This run uses the ASAP7 PDK with modified .lib files. The gates' delay, capacitance and power values were changed, so the results differ from those of the original ASAP7. The other PDK files (.lef, .gds, wire RC) are unchanged.

<file path="config.mk">
export PLATFORM = asap7
export DESIGN_NAME = uart_rx
export DESIGN_NICKNAME = d
export VERILOG_FILES = /design/src/rtl/uart_rx.sv
export SDC_FILE = /design/constraint.sdc
export NUM_CORES = 1
export LEC_CHECK = 0
export BUFFER_PORTS_ARGS = -buffer_cell BUFx3_ASAP7_75t_R
export CORE_UTILIZATION = 45
export CORNER = TC
export CTS_CLUSTER_DIAMETER = 10
export DETAILED_ROUTE_END_ITERATION = 10
export PLACE_DENSITY = 0.65
export SETUP_SLACK_MARGIN = 5.0
export SLEW_MARGIN = 10
export SYNTH_ARGS = -nofsm -noshare
export SYNTH_HDL_FRONTEND = slang
export SYNTH_SLANG_ARGS = --single-unit
export TC_NLDM_LIB_FILES = /design/modified/asap7sc7p5t_AO_RVT_TT_nldm_211120.lib /design/modified/asap7sc7p5t_INVBUF_RVT_TT_nldm_220122.lib /design/modified/asap7sc7p5t_OA_RVT_TT_nldm_211120.lib /design/modified/asap7sc7p5t_SIMPLE_RVT_TT_nldm_211120.lib /design/modified/asap7sc7p5t_SEQ_RVT_TT_nldm_220123.lib
</file>
<file path="constraint.sdc">
# times in ps, capacitances in fF
create_clock -name clk_in -period 195 [get_ports clk_in]
set_clock_uncertainty 20 [all_clocks]
set_input_delay 9.75 -clock clk_in [delete_from_list [all_inputs] [get_ports clk_in]]
set_output_delay 9.75 -clock clk_in [all_outputs]
set_load 1 [all_outputs]
</file>
<file path="src/rtl/uart_rx.sv">
// uart_rx: oversampled UART receiver for 1-start / DATA_BITS-data / 1-stop
// frames, no parity, data LSB-first. It samples each bit at its centre and
// delivers each byte with a one-cycle strobe. A low stop bit is reported as a
// framing error. The receiver then waits for the line to return high before
// it looks for another start bit.
//
// Ports:
//   clk_in            oversampled clock (baud x OVERSAMPLING)
//   nrst_in           asynchronous active-low reset
//   rx_serial_in      asynchronous serial line, idle high
//   rx_data_out       last correctly framed word (held until the next one)
//   rx_valid_out      one-cycle pulse: new word on rx_data_out
//   rx_frame_err_out  one-cycle pulse: stop bit sampled low
//   rx_busy_out       high whenever the receiver is not idle
//
// state   | meaning
// --------+---------------------------------------------------------------
// S_IDLE  | line idle, waiting for a falling edge on the synchronised line
// S_START | counting to mid start bit to confirm it (rejects glitches)
// S_DATA  | sampling DATA_BITS data bits, one every OVERSAMPLING cycles
// S_STOP  | sampling the stop bit at its centre
// S_BREAK | stop bit was low; hold off until the line returns high
module uart_rx #(
    parameter int OVERSAMPLING = 8,
    parameter int DATA_BITS    = 8
) (
    input  logic                 clk_in,
    input  logic                 nrst_in,
    input  logic                 rx_serial_in,
    output logic [DATA_BITS-1:0] rx_data_out,
    output logic                 rx_valid_out,
    output logic                 rx_frame_err_out,
    output logic                 rx_busy_out
);

    localparam int CW = $clog2(OVERSAMPLING);
    localparam int BW = (DATA_BITS > 1) ? $clog2(DATA_BITS) : 1;

    localparam logic [CW-1:0] CNT_MID  = CW'(OVERSAMPLING / 2 - 1);
    localparam logic [CW-1:0] CNT_END  = CW'(OVERSAMPLING - 1);
    localparam logic [BW-1:0] IDX_LAST = BW'(DATA_BITS - 1);

    typedef enum logic [2:0] {
        S_IDLE  = 3'd0,
        S_START = 3'd1,
        S_DATA  = 3'd2,
        S_STOP  = 3'd3,
        S_BREAK = 3'd4
    } state_t;

    state_t                 state_q, state_d;
    logic                   sync1_q, sync1_d;
    logic                   sync2_q, sync2_d;
    logic [CW-1:0]          cnt_q, cnt_d;
    logic [BW-1:0]          bit_idx_q, bit_idx_d;
    logic [DATA_BITS-1:0]   shift_q, shift_d;
    logic [DATA_BITS-1:0]   data_q, data_d;
    logic                   valid_q, valid_d;
    logic                   err_q, err_d;
    logic                   busy_q, busy_d;
    logic                   rx_sync;

    assign rx_sync = sync2_q;

    always_comb begin
        sync1_d   = rx_serial_in;
        sync2_d   = sync1_q;
        state_d   = state_q;
        cnt_d     = cnt_q;
        bit_idx_d = bit_idx_q;
        shift_d   = shift_q;
        data_d    = data_q;
        valid_d   = 1'b0;
        err_d     = 1'b0;

        case (state_q)
            S_IDLE: begin
                cnt_d = '0;
                if (!rx_sync) begin
                    state_d = S_START;
                end
            end
            S_START: begin
                if (cnt_q == CNT_MID) begin
                    cnt_d = '0;
                    if (!rx_sync) begin
                        state_d   = S_DATA;
                        bit_idx_d = '0;
                    end else begin
                        state_d = S_IDLE;
                    end
                end else begin
                    cnt_d = cnt_q + 1'b1;
                end
            end
            S_DATA: begin
                if (cnt_q == CNT_END) begin
                    cnt_d   = '0;
                    // Shifting in from the top puts the first-received bit
                    // at bit 0 once all DATA_BITS samples are in.
                    shift_d = {rx_sync, shift_q[DATA_BITS-1:1]};
                    if (bit_idx_q == IDX_LAST) begin
                        state_d = S_STOP;
                    end else begin
                        bit_idx_d = bit_idx_q + 1'b1;
                    end
                end else begin
                    cnt_d = cnt_q + 1'b1;
                end
            end
            S_STOP: begin
                if (cnt_q == CNT_END) begin
                    cnt_d = '0;
                    // Going idle at mid stop bit lets a start edge that
                    // arrives right at the stop-bit end be caught.
                    if (rx_sync) begin
                        data_d  = shift_q;
                        valid_d = 1'b1;
                        state_d = S_IDLE;
                    end else begin
                        err_d   = 1'b1;
                        state_d = S_BREAK;
                    end
                end else begin
                    cnt_d = cnt_q + 1'b1;
                end
            end
            S_BREAK: begin
                cnt_d = '0;
                if (rx_sync) begin
                    state_d = S_IDLE;
                end
            end
            default: begin
                state_d = S_IDLE;
                cnt_d   = '0;
            end
        endcase

        busy_d = (state_d != S_IDLE);
    end

    always_ff @(posedge clk_in or negedge nrst_in) begin
        if (!nrst_in) begin
            state_q   <= S_IDLE;
            sync1_q   <= 1'b1;
            sync2_q   <= 1'b1;
            cnt_q     <= '0;
            bit_idx_q <= '0;
            shift_q   <= '0;
            data_q    <= '0;
            valid_q   <= 1'b0;
            err_q     <= 1'b0;
            busy_q    <= 1'b0;
        end else begin
            state_q   <= state_d;
            sync1_q   <= sync1_d;
            sync2_q   <= sync2_d;
            cnt_q     <= cnt_d;
            bit_idx_q <= bit_idx_d;
            shift_q   <= shift_d;
            data_q    <= data_d;
            valid_q   <= valid_d;
            err_q     <= err_d;
            busy_q    <= busy_d;
        end
    end

    assign rx_data_out      = data_q;
    assign rx_valid_out     = valid_q;
    assign rx_frame_err_out = err_q;
    assign rx_busy_out      = busy_q;

endmodule

</file>
<file path="asap7_excerpts/config.mk">
# Some lines of asap7/config.mk
# A value set with ?= is a default, which the design's own settings replace.
export DONT_USE_CELLS          = *x1p*_ASAP7* *xp*_ASAP7*
export DONT_USE_CELLS          += SDF* ICG*
export MIN_ROUTING_LAYER       ?= M2
export MIN_CLK_ROUTING_LAYER   ?= M4
export MAX_ROUTING_LAYER       ?= M7
</file>
<file path="asap7_excerpts/tech.lef">
# Some lines of asap7/lef/asap7_tech_1x_201209.lef
LAYER M2
  TYPE ROUTING ;
  DIRECTION HORIZONTAL ;
  WIDTH 0.018 ;
  PITCH 0.045 0.036 ;
END M2
LAYER M3
  TYPE ROUTING ;
  DIRECTION VERTICAL ;
  PITCH 0.036 ;
  WIDTH 0.018 ;
END M3
LAYER M4
  TYPE ROUTING ;
  DIRECTION HORIZONTAL ;
  PITCH 0.048 ;
  WIDTH 0.024 ;
END M4
LAYER M5
  TYPE ROUTING ;
  DIRECTION VERTICAL ;
  PITCH 0.048 ;
  WIDTH 0.024 ;
END M5
LAYER M6
  TYPE ROUTING ;
  DIRECTION HORIZONTAL ;
  PITCH 0.064 ;
  WIDTH 0.032 ;
END M6
LAYER M7
  TYPE ROUTING ;
  DIRECTION VERTICAL ;
  PITCH 0.064 ;
  WIDTH 0.032 ;
  TYPE ROUTING ;
  DIRECTION VERTICAL ;
END M7
# Some lines of asap7/lef/asap7sc7p5t_28_R_1x_220121a.lef
SITE asap7sc7p5t
  CLASS CORE ;
  SIZE 0.054 BY 0.270 ;
END asap7sc7p5t
</file>
<file path="asap7_excerpts/setRC.tcl">
# Some lines of asap7/setRC.tcl
# Resistance in kohm and capacitance in fF, per um of wire. Final timing uses extracted values instead.
set_layer_rc -layer M2 -resistance 4.62311E-02 -capacitance 1.84542E-01
set_layer_rc -layer M3 -resistance 3.63251E-02 -capacitance 1.53955E-01
set_layer_rc -layer M4 -resistance 2.03083E-02 -capacitance 1.89434E-01
set_layer_rc -layer M5 -resistance 1.93005E-02 -capacitance 1.71593E-01
set_layer_rc -layer M6 -resistance 1.18619E-02 -capacitance 1.76146E-01
set_layer_rc -layer M7 -resistance 1.25311E-02 -capacitance 1.47030E-01
set_wire_rc -signal -resistance 3.23151E-02 -capacitance 1.73323E-01
set_wire_rc -clock -resistance 5.13971E-02 -capacitance 1.44549E-01
</file>
<file path="asap7_excerpts/modified/cells.lib">
/* Modified .lib (not the original ASAP7 values) */
/* An excerpt, not the whole library; the values are the modified ones that the flow read. Cells:
   for some kinds of gate, the type with the most instances after synthesis. It also covers part of
   the worst setup path after layout. Delay tables are given for some arcs of that path, cut to the
   rows and columns near its slews and loads. Of an arc's conditions, only those that set its delay
   on the path are kept. The other tables are samples, cut to their first index points. All files
   have the units and conditions of the first. Other cells, attributes and tables are omitted. */
/* /design/modified/asap7sc7p5t_AO_RVT_TT_nldm_211120.lib (modified) */
library (asap7sc7p5t_AO_RVT_TT_nldm_211120) {
  delay_model : table_lookup;
  capacitive_load_unit (1,ff);
  leakage_power_unit : "1pW";
  time_unit : "1ps";
  voltage_unit : "1V";
  nom_voltage : 0.7;
  lu_table_template (delay_template_7x7_x1) {
    variable_1 : input_net_transition;
    variable_2 : total_output_net_capacitance;
  }
  power_lut_template (power_template_7x7_x1) {
    variable_1 : input_transition_time;
    variable_2 : total_output_net_capacitance;
  }
  cell (AOI21x1_ASAP7_75t_R) {
    area : 0.11664;
    leakage_power () {
      value : 86.3321;
    }
    pin (Y) {
      direction : output;
      function : "(!A1 * !B) + (!A2 * !B)";
      max_capacitance : 23.04;
      timing () {
        related_pin : "B";
        timing_sense : negative_unate;
        timing_type : combinational;
        when : "(A1 * !A2)";
        cell_rise (delay_template_7x7_x1) {
          index_1 ("5, 10");
          index_2 ("0.36, 0.72");
          values ( \
            "6.95357, 8.11812", \
            "8.14071, 9.28574" \
          );
        }
      }
      internal_power () {
        related_pin : "B";
        when : "(!A1 * !A2)";
        rise_power (power_template_7x7_x1) {
          index_1 ("5, 10");
          index_2 ("0.36, 0.72, 1.44");
          values ( \
            "0.271413, 0.275636, 0.280789", \
            "0.265266, 0.270518, 0.27527" \
          );
        }
      }
    }
    pin (A1) {
      direction : input;
      capacitance : 0.979018;
      rise_capacitance : 0.96697;
      fall_capacitance : 0.979018;
    }
    pin (A2) {
      direction : input;
      capacitance : 0.847694;
      rise_capacitance : 0.847694;
      fall_capacitance : 0.846969;
    }
    pin (B) {
      direction : input;
      capacitance : 0.998246;
      rise_capacitance : 0.998246;
      fall_capacitance : 0.996512;
    }
  }
}
/* /design/modified/asap7sc7p5t_INVBUF_RVT_TT_nldm_220122.lib (modified) */
library (asap7sc7p5t_INVBUF_RVT_TT_nldm_211120) {
  lu_table_template (delay_template_7x7_x1) {
    variable_1 : input_net_transition;
    variable_2 : total_output_net_capacitance;
  }
  cell (BUFx2_ASAP7_75t_R) {
    area : 0.0729;
    leakage_power () {
      value : 70.9415;
    }
    pin (Y) {
      direction : output;
      function : "A";
      max_capacitance : 92.16;
      timing () {
        related_pin : "A";
        timing_sense : positive_unate;
        timing_type : combinational;
        cell_rise (delay_template_7x7_x1) {
          index_1 ("5, 10");
          index_2 ("1.44, 2.88, 5.76");
          values ( \
            "10.1121, 12.0919, 15.6595", \
            "11.1735, 13.1117, 16.7447" \
          );
        }
      }
    }
    pin (A) {
      direction : input;
      capacitance : 0.523593;
      rise_capacitance : 0.523593;
      fall_capacitance : 0.523545;
    }
  }
  cell (INVx1_ASAP7_75t_R) {
    area : 0.04374;
    leakage_power () {
      value : 23.533;
    }
    pin (Y) {
      direction : output;
      function : "!A";
      max_capacitance : 46.08;
      timing () {
        related_pin : "A";
        timing_sense : negative_unate;
        timing_type : combinational;
        cell_rise (delay_template_7x7_x1) {
          index_1 ("5, 10");
          index_2 ("0.72, 1.44, 2.88");
          values ( \
            "5.18036, 7.38094, 11.6816", \
            "6.52452, 8.71193, 12.9847" \
          );
        }
      }
    }
    pin (A) {
      direction : input;
      capacitance : 0.681921;
      rise_capacitance : 0.681921;
      fall_capacitance : 0.681612;
    }
  }
}
/* /design/modified/asap7sc7p5t_OA_RVT_TT_nldm_211120.lib (modified) */
library (asap7sc7p5t_OA_RVT_TT_nldm_211120) {
  lu_table_template (delay_template_7x7_x1) {
    variable_1 : input_net_transition;
    variable_2 : total_output_net_capacitance;
  }
  cell (OA21x2_ASAP7_75t_R) {
    area : 0.10206;
    leakage_power () {
      value : 97.8021;
    }
    pin (Y) {
      direction : output;
      function : "(A1 * B) + (A2 * B)";
      max_capacitance : 92.16;
      timing () {
        related_pin : "A1";
        timing_sense : positive_unate;
        timing_type : combinational;
        cell_rise (delay_template_7x7_x1) {
          index_1 ("5, 10, 20");
          index_2 ("1.44, 2.88");
          values ( \
            "12.2002, 14.3334", \
            "13.0799, 15.2116", \
            "14.9946, 17.0939" \
          );
        }
      }
    }
    pin (A1) {
      direction : input;
      capacitance : 0.593512;
      rise_capacitance : 0.585445;
      fall_capacitance : 0.593512;
    }
    pin (A2) {
      direction : input;
      capacitance : 0.625833;
      rise_capacitance : 0.624799;
      fall_capacitance : 0.625833;
    }
    pin (B) {
      direction : input;
      capacitance : 0.61274;
      rise_capacitance : 0.61274;
      fall_capacitance : 0.604669;
    }
  }
}
/* /design/modified/asap7sc7p5t_SIMPLE_RVT_TT_nldm_211120.lib (modified) */
library (asap7sc7p5t_SIMPLE_RVT_TT_nldm_211120) {
  lu_table_template (delay_template_7x7_x1) {
    variable_1 : input_net_transition;
    variable_2 : total_output_net_capacitance;
  }
  power_lut_template (power_template_7x7_x1) {
    variable_1 : input_transition_time;
    variable_2 : total_output_net_capacitance;
  }
  cell (AND2x2_ASAP7_75t_R) {
    area : 0.08748;
    leakage_power () {
      value : 101.854;
    }
    pin (Y) {
      direction : output;
      function : "(A * B)";
      max_capacitance : 92.16;
      timing () {
        related_pin : "B";
        timing_sense : positive_unate;
        timing_type : combinational;
        cell_fall (delay_template_7x7_x1) {
          index_1 ("20, 40");
          index_2 ("1.44, 2.88");
          values ( \
            "19.9854, 22.5204", \
            "25.2827, 27.9057" \
          );
        }
      }
      internal_power () {
        related_pin : "B";
        rise_power (power_template_7x7_x1) {
          index_1 ("5, 10, 20");
          index_2 ("1.44, 2.88");
          values ( \
            "0.224124, 0.234271", \
            "0.219795, 0.22983", \
            "0.211997, 0.217821" \
          );
        }
      }
    }
    pin (A) {
      direction : input;
      capacitance : 0.44466;
      rise_capacitance : 0.44466;
      fall_capacitance : 0.432495;
    }
    pin (B) {
      direction : input;
      capacitance : 0.484216;
      rise_capacitance : 0.483943;
      fall_capacitance : 0.484216;
    }
  }
  cell (NAND2x1_ASAP7_75t_R) {
    area : 0.08748;
    leakage_power () {
      value : 65.6896;
    }
    pin (Y) {
      direction : output;
      function : "(!A) + (!B)";
      max_capacitance : 46.08;
      timing () {
        related_pin : "A";
        timing_sense : negative_unate;
        timing_type : combinational;
        cell_rise (delay_template_7x7_x1) {
          index_1 ("5, 10, 20");
          index_2 ("0.72, 1.44, 2.88");
          values ( \
            "9.75447, 12.5408, 17.9754", \
            "11.3669, 14.2448, 19.6612", \
            "14.8057, 17.6292, 23.1128" \
          );
        }
      }
    }
    pin (A) {
      direction : input;
      capacitance : 0.831754;
      rise_capacitance : 0.831754;
      fall_capacitance : 0.801336;
    }
    pin (B) {
      direction : input;
      capacitance : 0.831878;
      rise_capacitance : 0.830628;
      fall_capacitance : 0.831878;
    }
  }
  cell (NOR2x1_ASAP7_75t_R) {
    area : 0.08748;
    leakage_power () {
      value : 51.6996;
    }
    pin (Y) {
      direction : output;
      function : "(!A * !B)";
      max_capacitance : 46.08;
      timing () {
        related_pin : "A";
        timing_sense : negative_unate;
        timing_type : combinational;
        cell_rise (delay_template_7x7_x1) {
          index_1 ("5, 10");
          index_2 ("0.72, 1.44");
          values ( \
            "6.7422, 8.78036", \
            "7.83449, 9.88874" \
          );
        }
      }
    }
    pin (A) {
      direction : input;
      capacitance : 0.831129;
      rise_capacitance : 0.799907;
      fall_capacitance : 0.831129;
    }
    pin (B) {
      direction : input;
      capacitance : 0.844259;
      rise_capacitance : 0.844259;
      fall_capacitance : 0.842209;
    }
  }
  cell (OR3x1_ASAP7_75t_R) {
    area : 0.08748;
    leakage_power () {
      value : 73.102;
    }
    pin (Y) {
      direction : output;
      function : "(A) + (B) + (C)";
      max_capacitance : 46.08;
      timing () {
        related_pin : "A";
        timing_sense : positive_unate;
        timing_type : combinational;
        cell_fall (delay_template_7x7_x1) {
          index_1 ("20, 40");
          index_2 ("0.72, 1.44");
          values ( \
            "14.8279, 16.6214", \
            "17.5641, 19.3981" \
          );
        }
      }
      timing () {
        related_pin : "C";
        timing_sense : positive_unate;
        timing_type : combinational;
        cell_fall (delay_template_7x7_x1) {
          index_1 ("5, 10, 20, 40");
          index_2 ("1.44, 2.88, 5.76, 11.52, 23.04");
          values ( \
            "15.7678, 18.7386, 23.885, 33.4419, 52.1675", \
            "16.3354, 19.3105, 24.4417, 34.0093, 52.7385", \
            "17.3772, 20.34, 25.488, 35.0555, 53.78", \
            "19.2388, 22.2221, 27.3556, 36.943, 55.6575" \
          );
        }
      }
    }
    pin (A) {
      direction : input;
      capacitance : 0.65066;
      rise_capacitance : 0.65066;
      fall_capacitance : 0.648353;
    }
    pin (B) {
      direction : input;
      capacitance : 0.608368;
      rise_capacitance : 0.595917;
      fall_capacitance : 0.608368;
    }
    pin (C) {
      direction : input;
      capacitance : 0.608683;
      rise_capacitance : 0.59507;
      fall_capacitance : 0.608683;
    }
  }
  cell (TIEHIx1_ASAP7_75t_R) {
    area : 0.04374;
    leakage_power () {
      value : 0.377038;
    }
    pin (H) {
      direction : output;
      function : "1";
    }
  }
  cell (XOR2x2_ASAP7_75t_R) {
    area : 0.16038;
    leakage_power () {
      value : 205.794;
    }
    pin (Y) {
      direction : output;
      function : "(A * !B) + (!A * B)";
      max_capacitance : 92.16;
      timing () {
        related_pin : "A";
        timing_sense : positive_unate;
        timing_type : combinational;
        when : "!B";
        cell_rise (delay_template_7x7_x1) {
          index_1 ("5, 10");
          index_2 ("1.44, 2.88, 5.76");
          values ( \
            "11.6466, 13.6219, 17.0071", \
            "12.2566, 14.2304, 17.6156" \
          );
        }
      }
    }
    pin (A) {
      direction : input;
      capacitance : 0.985296;
      rise_capacitance : 0.897887;
      fall_capacitance : 0.985296;
    }
    pin (B) {
      direction : input;
      capacitance : 1.04007;
      rise_capacitance : 1.04007;
      fall_capacitance : 1.03184;
    }
  }
}
/* /design/modified/asap7sc7p5t_SEQ_RVT_TT_nldm_220123.lib (modified) */
library (asap7sc7p5t_SEQ_RVT_TT_nldm_220123) {
  lu_table_template (delay_template_7x7) {
    variable_1 : input_net_transition;
    variable_2 : total_output_net_capacitance;
  }
  power_lut_template (passive_power_template_7x1) {
    variable_1 : input_transition_time;
  }
  cell (DFFASRHQNx1_ASAP7_75t_R) {
    area : 0.37908;
    leakage_power () {
      value : 147.163;
    }
    pin (QN) {
      direction : output;
      function : "IQN";
      max_capacitance : 46.08;
      timing () {
        related_pin : "CLK";
        timing_sense : non_unate;
        timing_type : rising_edge;
        cell_fall (delay_template_7x7) {
          index_1 ("10, 20");
          index_2 ("1.44, 2.88, 5.76");
          values ( \
            "43.6963, 50.3301, 60.1334", \
            "46.1483, 52.7835, 62.5885" \
          );
        }
      }
    }
    pin (CLK) {
      direction : input;
      capacitance : 0.430496;
      rise_capacitance : 0.430496;
      fall_capacitance : 0.428819;
      internal_power () {
        when : "(!D * !RESETN * !SETN * !QN)";
        rise_power (passive_power_template_7x1) {
          index_1 ("5, 10");
          values ( \
            "0.304396, 0.301083" \
          );
        }
      }
    }
    pin (D) {
      direction : input;
      capacitance : 0.522361;
      rise_capacitance : 0.522361;
      fall_capacitance : 0.519642;
    }
    pin (RESETN) {
      direction : input;
      capacitance : 0.688005;
      rise_capacitance : 0.688005;
      fall_capacitance : 0.685711;
    }
    pin (SETN) {
      direction : input;
      capacitance : 1.00389;
      rise_capacitance : 1.00183;
      fall_capacitance : 1.00389;
    }
    ff (IQN,IQNN) {
      clear : "!SETN";
      clocked_on : "CLK";
      next_state : "!D";
      preset : "!RESETN";
    }
  }
}
</file>
Results with the modified .lib:
---- After elaboration in Yosys (flattened, before gate mapping) ----
Index checks and enable logic that the tools add are counted.
cells by class
  add/subtract/negate cells ............... 2
  equality and inequality tests ........... 11
  multiplexer cells ....................... 23
  reduce and logical (&&, ||, !) cells .... 7
operators with widths
  kind                                                  number
  2-to-1 mux 3 bit                                      13
  case mux 3 bit (5 select lines)                       1
  case mux 3 bit (2 select lines)                       2
  equality test 3 x 2 -> 1 bit (second input constant)  3
  equality test 3 bit (second input constant)           3
  inequality test 2 bit (second input constant)         4
  adder 3 x 1 -> 3 bit (second input constant)          2
  2-to-1 mux 1 bit                                      6
  AND reduction 5 bit                                   1
  equality test 3 x 1 -> 1 bit (second input constant)  1
  zero test 3 bit                                       1
  AND reduction 3 bit                                   1
  nonzero test 3 bit                                    1
  2-to-1 mux 2 bit                                      1
  AND reduction 2 bit                                   1
  nonzero test 2 bit                                    1
  OR reduction 2 bit                                    1
word-level totals
  flip-flop bits (word level) ............. 30
  input port bits ......................... 3
  output and inout port bits .............. 11
  logic and storage cells ................. 53

---- Logic depth before layout (Yosys ltp) ----
  word-level depth ........................ 5
  depth in mapped cells ................... 7
  mapped depth without buffers ............ 5

---- Worst setup path after synthesis ----
No wires, ideal clock.
  path type ............................... register to register
  start ................................... register state_q[1]
  end ..................................... register bit_idx_q[1]
  library setup time ...................... 13.3 ps
  arrival time ............................ 147.6 ps
  data required time ...................... 161.7 ps
  slack ................................... 14.1 ps
  cell stages (with the launch flop) ...... 6
  buffers on the path ..................... 0
  period minus slack after synthesis ...... 180.9 ps
  cells stage by stage .................... DFFASRHQNx1 > INVx1 > AND5x2 > NOR2x1 > OAI21x1 > OA21x2
between the ends
  cells in the longest elaborated chain, start to end .. 3
  elaborated cells between the ends (all ways) .. 9
  those cells by class .................... 6 x eq/ne; 1 x mux; 2 x reduce/logical
RTL lines
  what                                                                          RTL line  RTL
  start: declaration                                                            51        state_t state_q, state_d;
  start signal: assignment                                                      156       state_q <= state_d;
  equality test 3 x 2 -> 1 bit or equality test 3 x 1 -> 1 bit (tied branches)  76        case (state_q)
  inequality test 2 bit (no line) or nonzero test 2 bit (tied branches)         --
  AND reduction 5 bit (no line)                                                 --
  end signal: assignment                                                        160       bit_idx_q <= bit_idx_d;
  end: declaration                                                              55        logic [BW-1:0] bit_idx_q, bit_idx_d;
Parallel ways exist; a longest one is shown, timed or not.
A chain may end at the register's enable or synchronous reset.

---- Worst setup path after layout ----
  start ................................... register cnt_q[0]
  end ..................................... register data_q[1], in the netlist rx_data_out[1]
between the ends
  cells in the longest elaborated chain, start to end .. 2
RTL lines
  what                           RTL line  RTL
  start: declaration             54        logic [CW-1:0] cnt_q, cnt_d;
  start signal: assignment       159       cnt_q <= cnt_d;
  equality test 3 bit            112       if (cnt_q == CNT_END) begin
  AND reduction 3 bit (no line)  --
  end signal: assignment         162       data_q <= data_d;
  end: declaration               57        logic [DATA_BITS-1:0] data_q, data_d;
No other way between the ends.

---- The excerpt's cells in the synthesized netlist ----
instances and area
  cell                           number  area (um2)
  DFFASRHQNx1                    30      11.372
  INVx1                          18      0.787
  AND2x2                         17      1.487
  AOI21x1                        15      1.750
  OA21x2                         6       0.612
  OR3x1                          5       0.437
  NOR2x1                         4       0.350
  NAND2x1                        3       0.262
  BUFx2                          3       0.219
  XOR2x2                         1       0.160
  TIEHIx1                        1       0.044
  types not in the excerpt (11)  23      2.449
  total                          126     19.931

---- Cell delays on the worst setup path of the routed design ----
Loads are pin plus wire capacitance. Wire resistance can move a delay away from a plain table lookup.
start of the path
  path type ............................... register to register
  clock arrival at the launching flip-flop .. 28.1 ps
arc by arc
  cell         pins     edge in and out  input wire delay (ps)  slew at the input (ps)  fanout  load (fF)  arc delay (ps)  output arrival (ps)
  DFFASRHQNx1  CLK->QN  rise->fall       0.0                    17.2                    5       4.83       58.6            86.7
  OR3x1        A->Y     fall->fall       0.3                    39.1                    2       1.40       19.1            106.0
  OR3x1        C->Y     fall->fall       0.1                    8.6                     3       2.26       17.8            124.0
  OR3x1        C->Y     fall->fall       0.1                    11.4                    9       6.71       25.3            149.4
  AND2x2       B->Y     fall->fall       1.8                    28.1                    1       1.09       21.5            172.7
  AOI21x1      B->Y     fall->rise       0.1                    7.4                     1       0.66       8.5             181.3
end of the path
  arrival time ............................ 181.3 ps
  data required time ...................... 189.2 ps
  slack ................................... 7.9 ps

Results with the modified .lib:
==> metrics <==
Largest stage delay, worst path 59 ps; Synth cell types 22; Sink Count 30; Synth area leaders DFFASRHQNx1 (57%), AOI21x1 (8.8%), AND2x2 (7.5%), INVx1 (4.0%), AND3x1 (3.1%); sequential element share of the synthesized area 0.571; Area growth syn-to-layout 26.3%; worst hold slack 3.26 ps; Fillers 222; most frequent CP cell OR3x1; WL M3 160 um; CP max stage cell DFFASRHQNx1; HP Class input port to async pin; Critical Path Sink Type flop; nets@finish 189; Buf/Inv on CP 0; final WL 309 um; gr ovfl total 0; io pins 14; DIE WIDTH 8.66 um; Yosys top cell area share 0.571; outcome finished, final reports clean; final setup vio count 0; ys flop type DFFASRHQNx1; Syn Inst Count 126; Max clock buf depth 2; post-route insts no fill 235; setup TNS 0 ps; DIE AREA 74.9 um2; via count 1274; Final Critical Period 187 ps; postcts setup bufs 0; Clock transition at path regs 17 ps; worst endpoint required time 189 ps; RSZ-0062 raised after global routing no; Cell Area, Synth 19.9 um2; Peak VDD IR 0.00484 V; GRT Overall Usage 0.0578; routability congestion estimate 0.485; Worst-Skew Late Latency 28 ps; DIE HEIGHT 8.66 um; Setup Crit Path Kind flop to flop; CP Launch Type flop; Syn Area/Cell 0.158 um2; vias in the first global route 1275; hpwl dp 224 um; share of layout cells above drive strength 1 0.353; Multi-input gate area 7.45 um2; worst slew pin tran 84.2 ps; drt drc 0; initial cell density of the core 0.467; first-pass GRT wire length 557 um; CP top delay family simple AND/OR/NAND/NOR gates; Worst Path Max Fanout 9; standby leakage power 10.6 nW; fmax 5340 MHz; Final WS setup 7.90 ps; most frequent cell after synthesis DFFASRHQNx1; antenna-violating nets left 0; Max Cap Viol 0; Ys Warns 1; Max-slew headroom 0.737; average wire per standard cell 1.31 um; top post-synthesis cells by count DFFASRHQNx1 (30), INVx1 (18), AND2x2 (17); Max Transition Viols Final 0; WL M2 117 um; flops & latches, synth 30; Crit path arrival time 181 ps; Final Cycle Share 0.959; largest net degree at the start of global routing 31; DP Worst Slack 11.5 ps; cts bufs inserted 5; fin util 0.589; row cnt 24; dpl cells 218; H-Tree Depth 2; register area 11.4 um2; CP cell instances OR3x1 -> OR3x1 -> OR3x1 -> AND2x2 -> AOI21x1; Hold Violations, Final 0; PwrDens 22900 mW/mm2; Root Driver BUFx2; Routed M4 length 22 um; ys async rst share 1.00; Inserted Diodes 0; CTS tree done; TritonRoute pass-1 iters 2; core area 42.7 um2; cell taking the most area after synthesis DFFASRHQNx1; Vias/cell 5.42; # port buffers 13; initial drt markers 23
==> state kept, by name, indices dropped and copies added, names as in the netlist <==
name	count
rx_data_out	8
rx_busy_out	1
shift_q	8
rx_frame_err_out	1
sync1_q	1
state_q	3
rx_sync	1
bit_idx_q	3
cnt_q	3
rx_valid_out	1
==> cells in the final DEF, fill, tap and decap left out, types with 4 or more instances in the layout <==
| master | Yosys | layout |
|---|---|---|
| NOR2x1 | 4 | 4 |
| BUFx3 | 0 | 18 |
| AOI21x1 | 15 | 15 |
| DFFASRHQNx1 | 30 | 30 |
| BUFx2 | 3 | 14 |
| INVx1 | 18 | 18 |
| OA21x2 | 6 | 6 |
| AND3x1 | 7 | 7 |
| AND4x1 | 4 | 4 |
| TIEHIx1 | 1 | 30 |
| OR3x1 | 5 | 5 |
| AND2x2 | 17 | 17 |
==> worst paths after layout <==
check / start / end / slack [ps] / cells after the start
max: cnt_q[0] / rx_data_out[1] / 8 / 5
min: nrst_in / rx_data_out[2] / 3 / 5
max reg2reg: cnt_q[0] / rx_data_out[1] / 8 / 5
min reg2reg: sync1_q / rx_sync / 13 / 1
max in group asynchronous: nrst_in / rx_sync / 108 / 5
min in group clk_in: rx_serial_in / sync1_q / 6 / 6
==> power by group <==
part | internal [W] | total [W] | switching [W]
clock network | 0.0000367 | 0.0000990 | 0.0000623
registers | 0.000222 | 0.000261 | 0.0000394
logic | 0.000130 | 0.000217 | 0.0000863
==> logic make-up (layout without fill, tap and decap cells) <==
kind of cell | Yosys count | in the layout | synth area share
buf+inv | 22 | 54 | 0.0534
xor+xnor | 1 | 1 | 0.00805
simple gates | 46 | 46 | 0.219
compound gates | 26 | 26 | 0.146
flops | 30 | 30 | 0.571
other cells | 1 | 30 | 0.00219
==> what timing repair did <==
item / CTS / global route
hold buffers: 9 / 0
resized for setup: 0 / 0
endpoints found under the hold margin: 31 / 0
==> worst register-to-register path: cells and delay by family (launching register included) <==
| family | cells | stage delay (ps) |
|---|---|---|
| simple gates | 4 | 86 |
| flops | 1 | 59 |
| compound gates | 1 | 9 |
==> layer usage <==
layer | up-vias | share of wire | global-route usage
M1 | 497 | - | -
M2 | 707 | 0.38 | 0.120
M3 | 59 | 0.52 | 0.118
M4 | 11 | 0.071 | 0.0218
M5 | 0 | 0.026 | 0.0217
M6 | 0 | 0 | 0
M7 | - | 0 | 0
==> area by class of cell <==
type                       instances  share of cell area
inverter                          19              0.0336
clock buffer                       5              0.0145
tap                               48              0.0556
sequential                        30               0.452
timing repair buffer              27              0.0886
tie                               30              0.0521
clock inverter                     3             0.00753
multi-input combinational         73               0.296
==> metrics by stage <==
| step | power (W) | area (um2) |
|---|---|---|
| after floorplan | 0.000422 | 21.2 |
| after global placement | 0.000475 | 24.0 |
| after detailed placement | 0.000479 | 24.0 |
| after CTS | 0.000580 | 25.2 |
| after global routing | 0.000599 | 25.2 |
| final | 0.000577 | 25.2 |
Note: power is estimated with default switching activity, not from simulation.
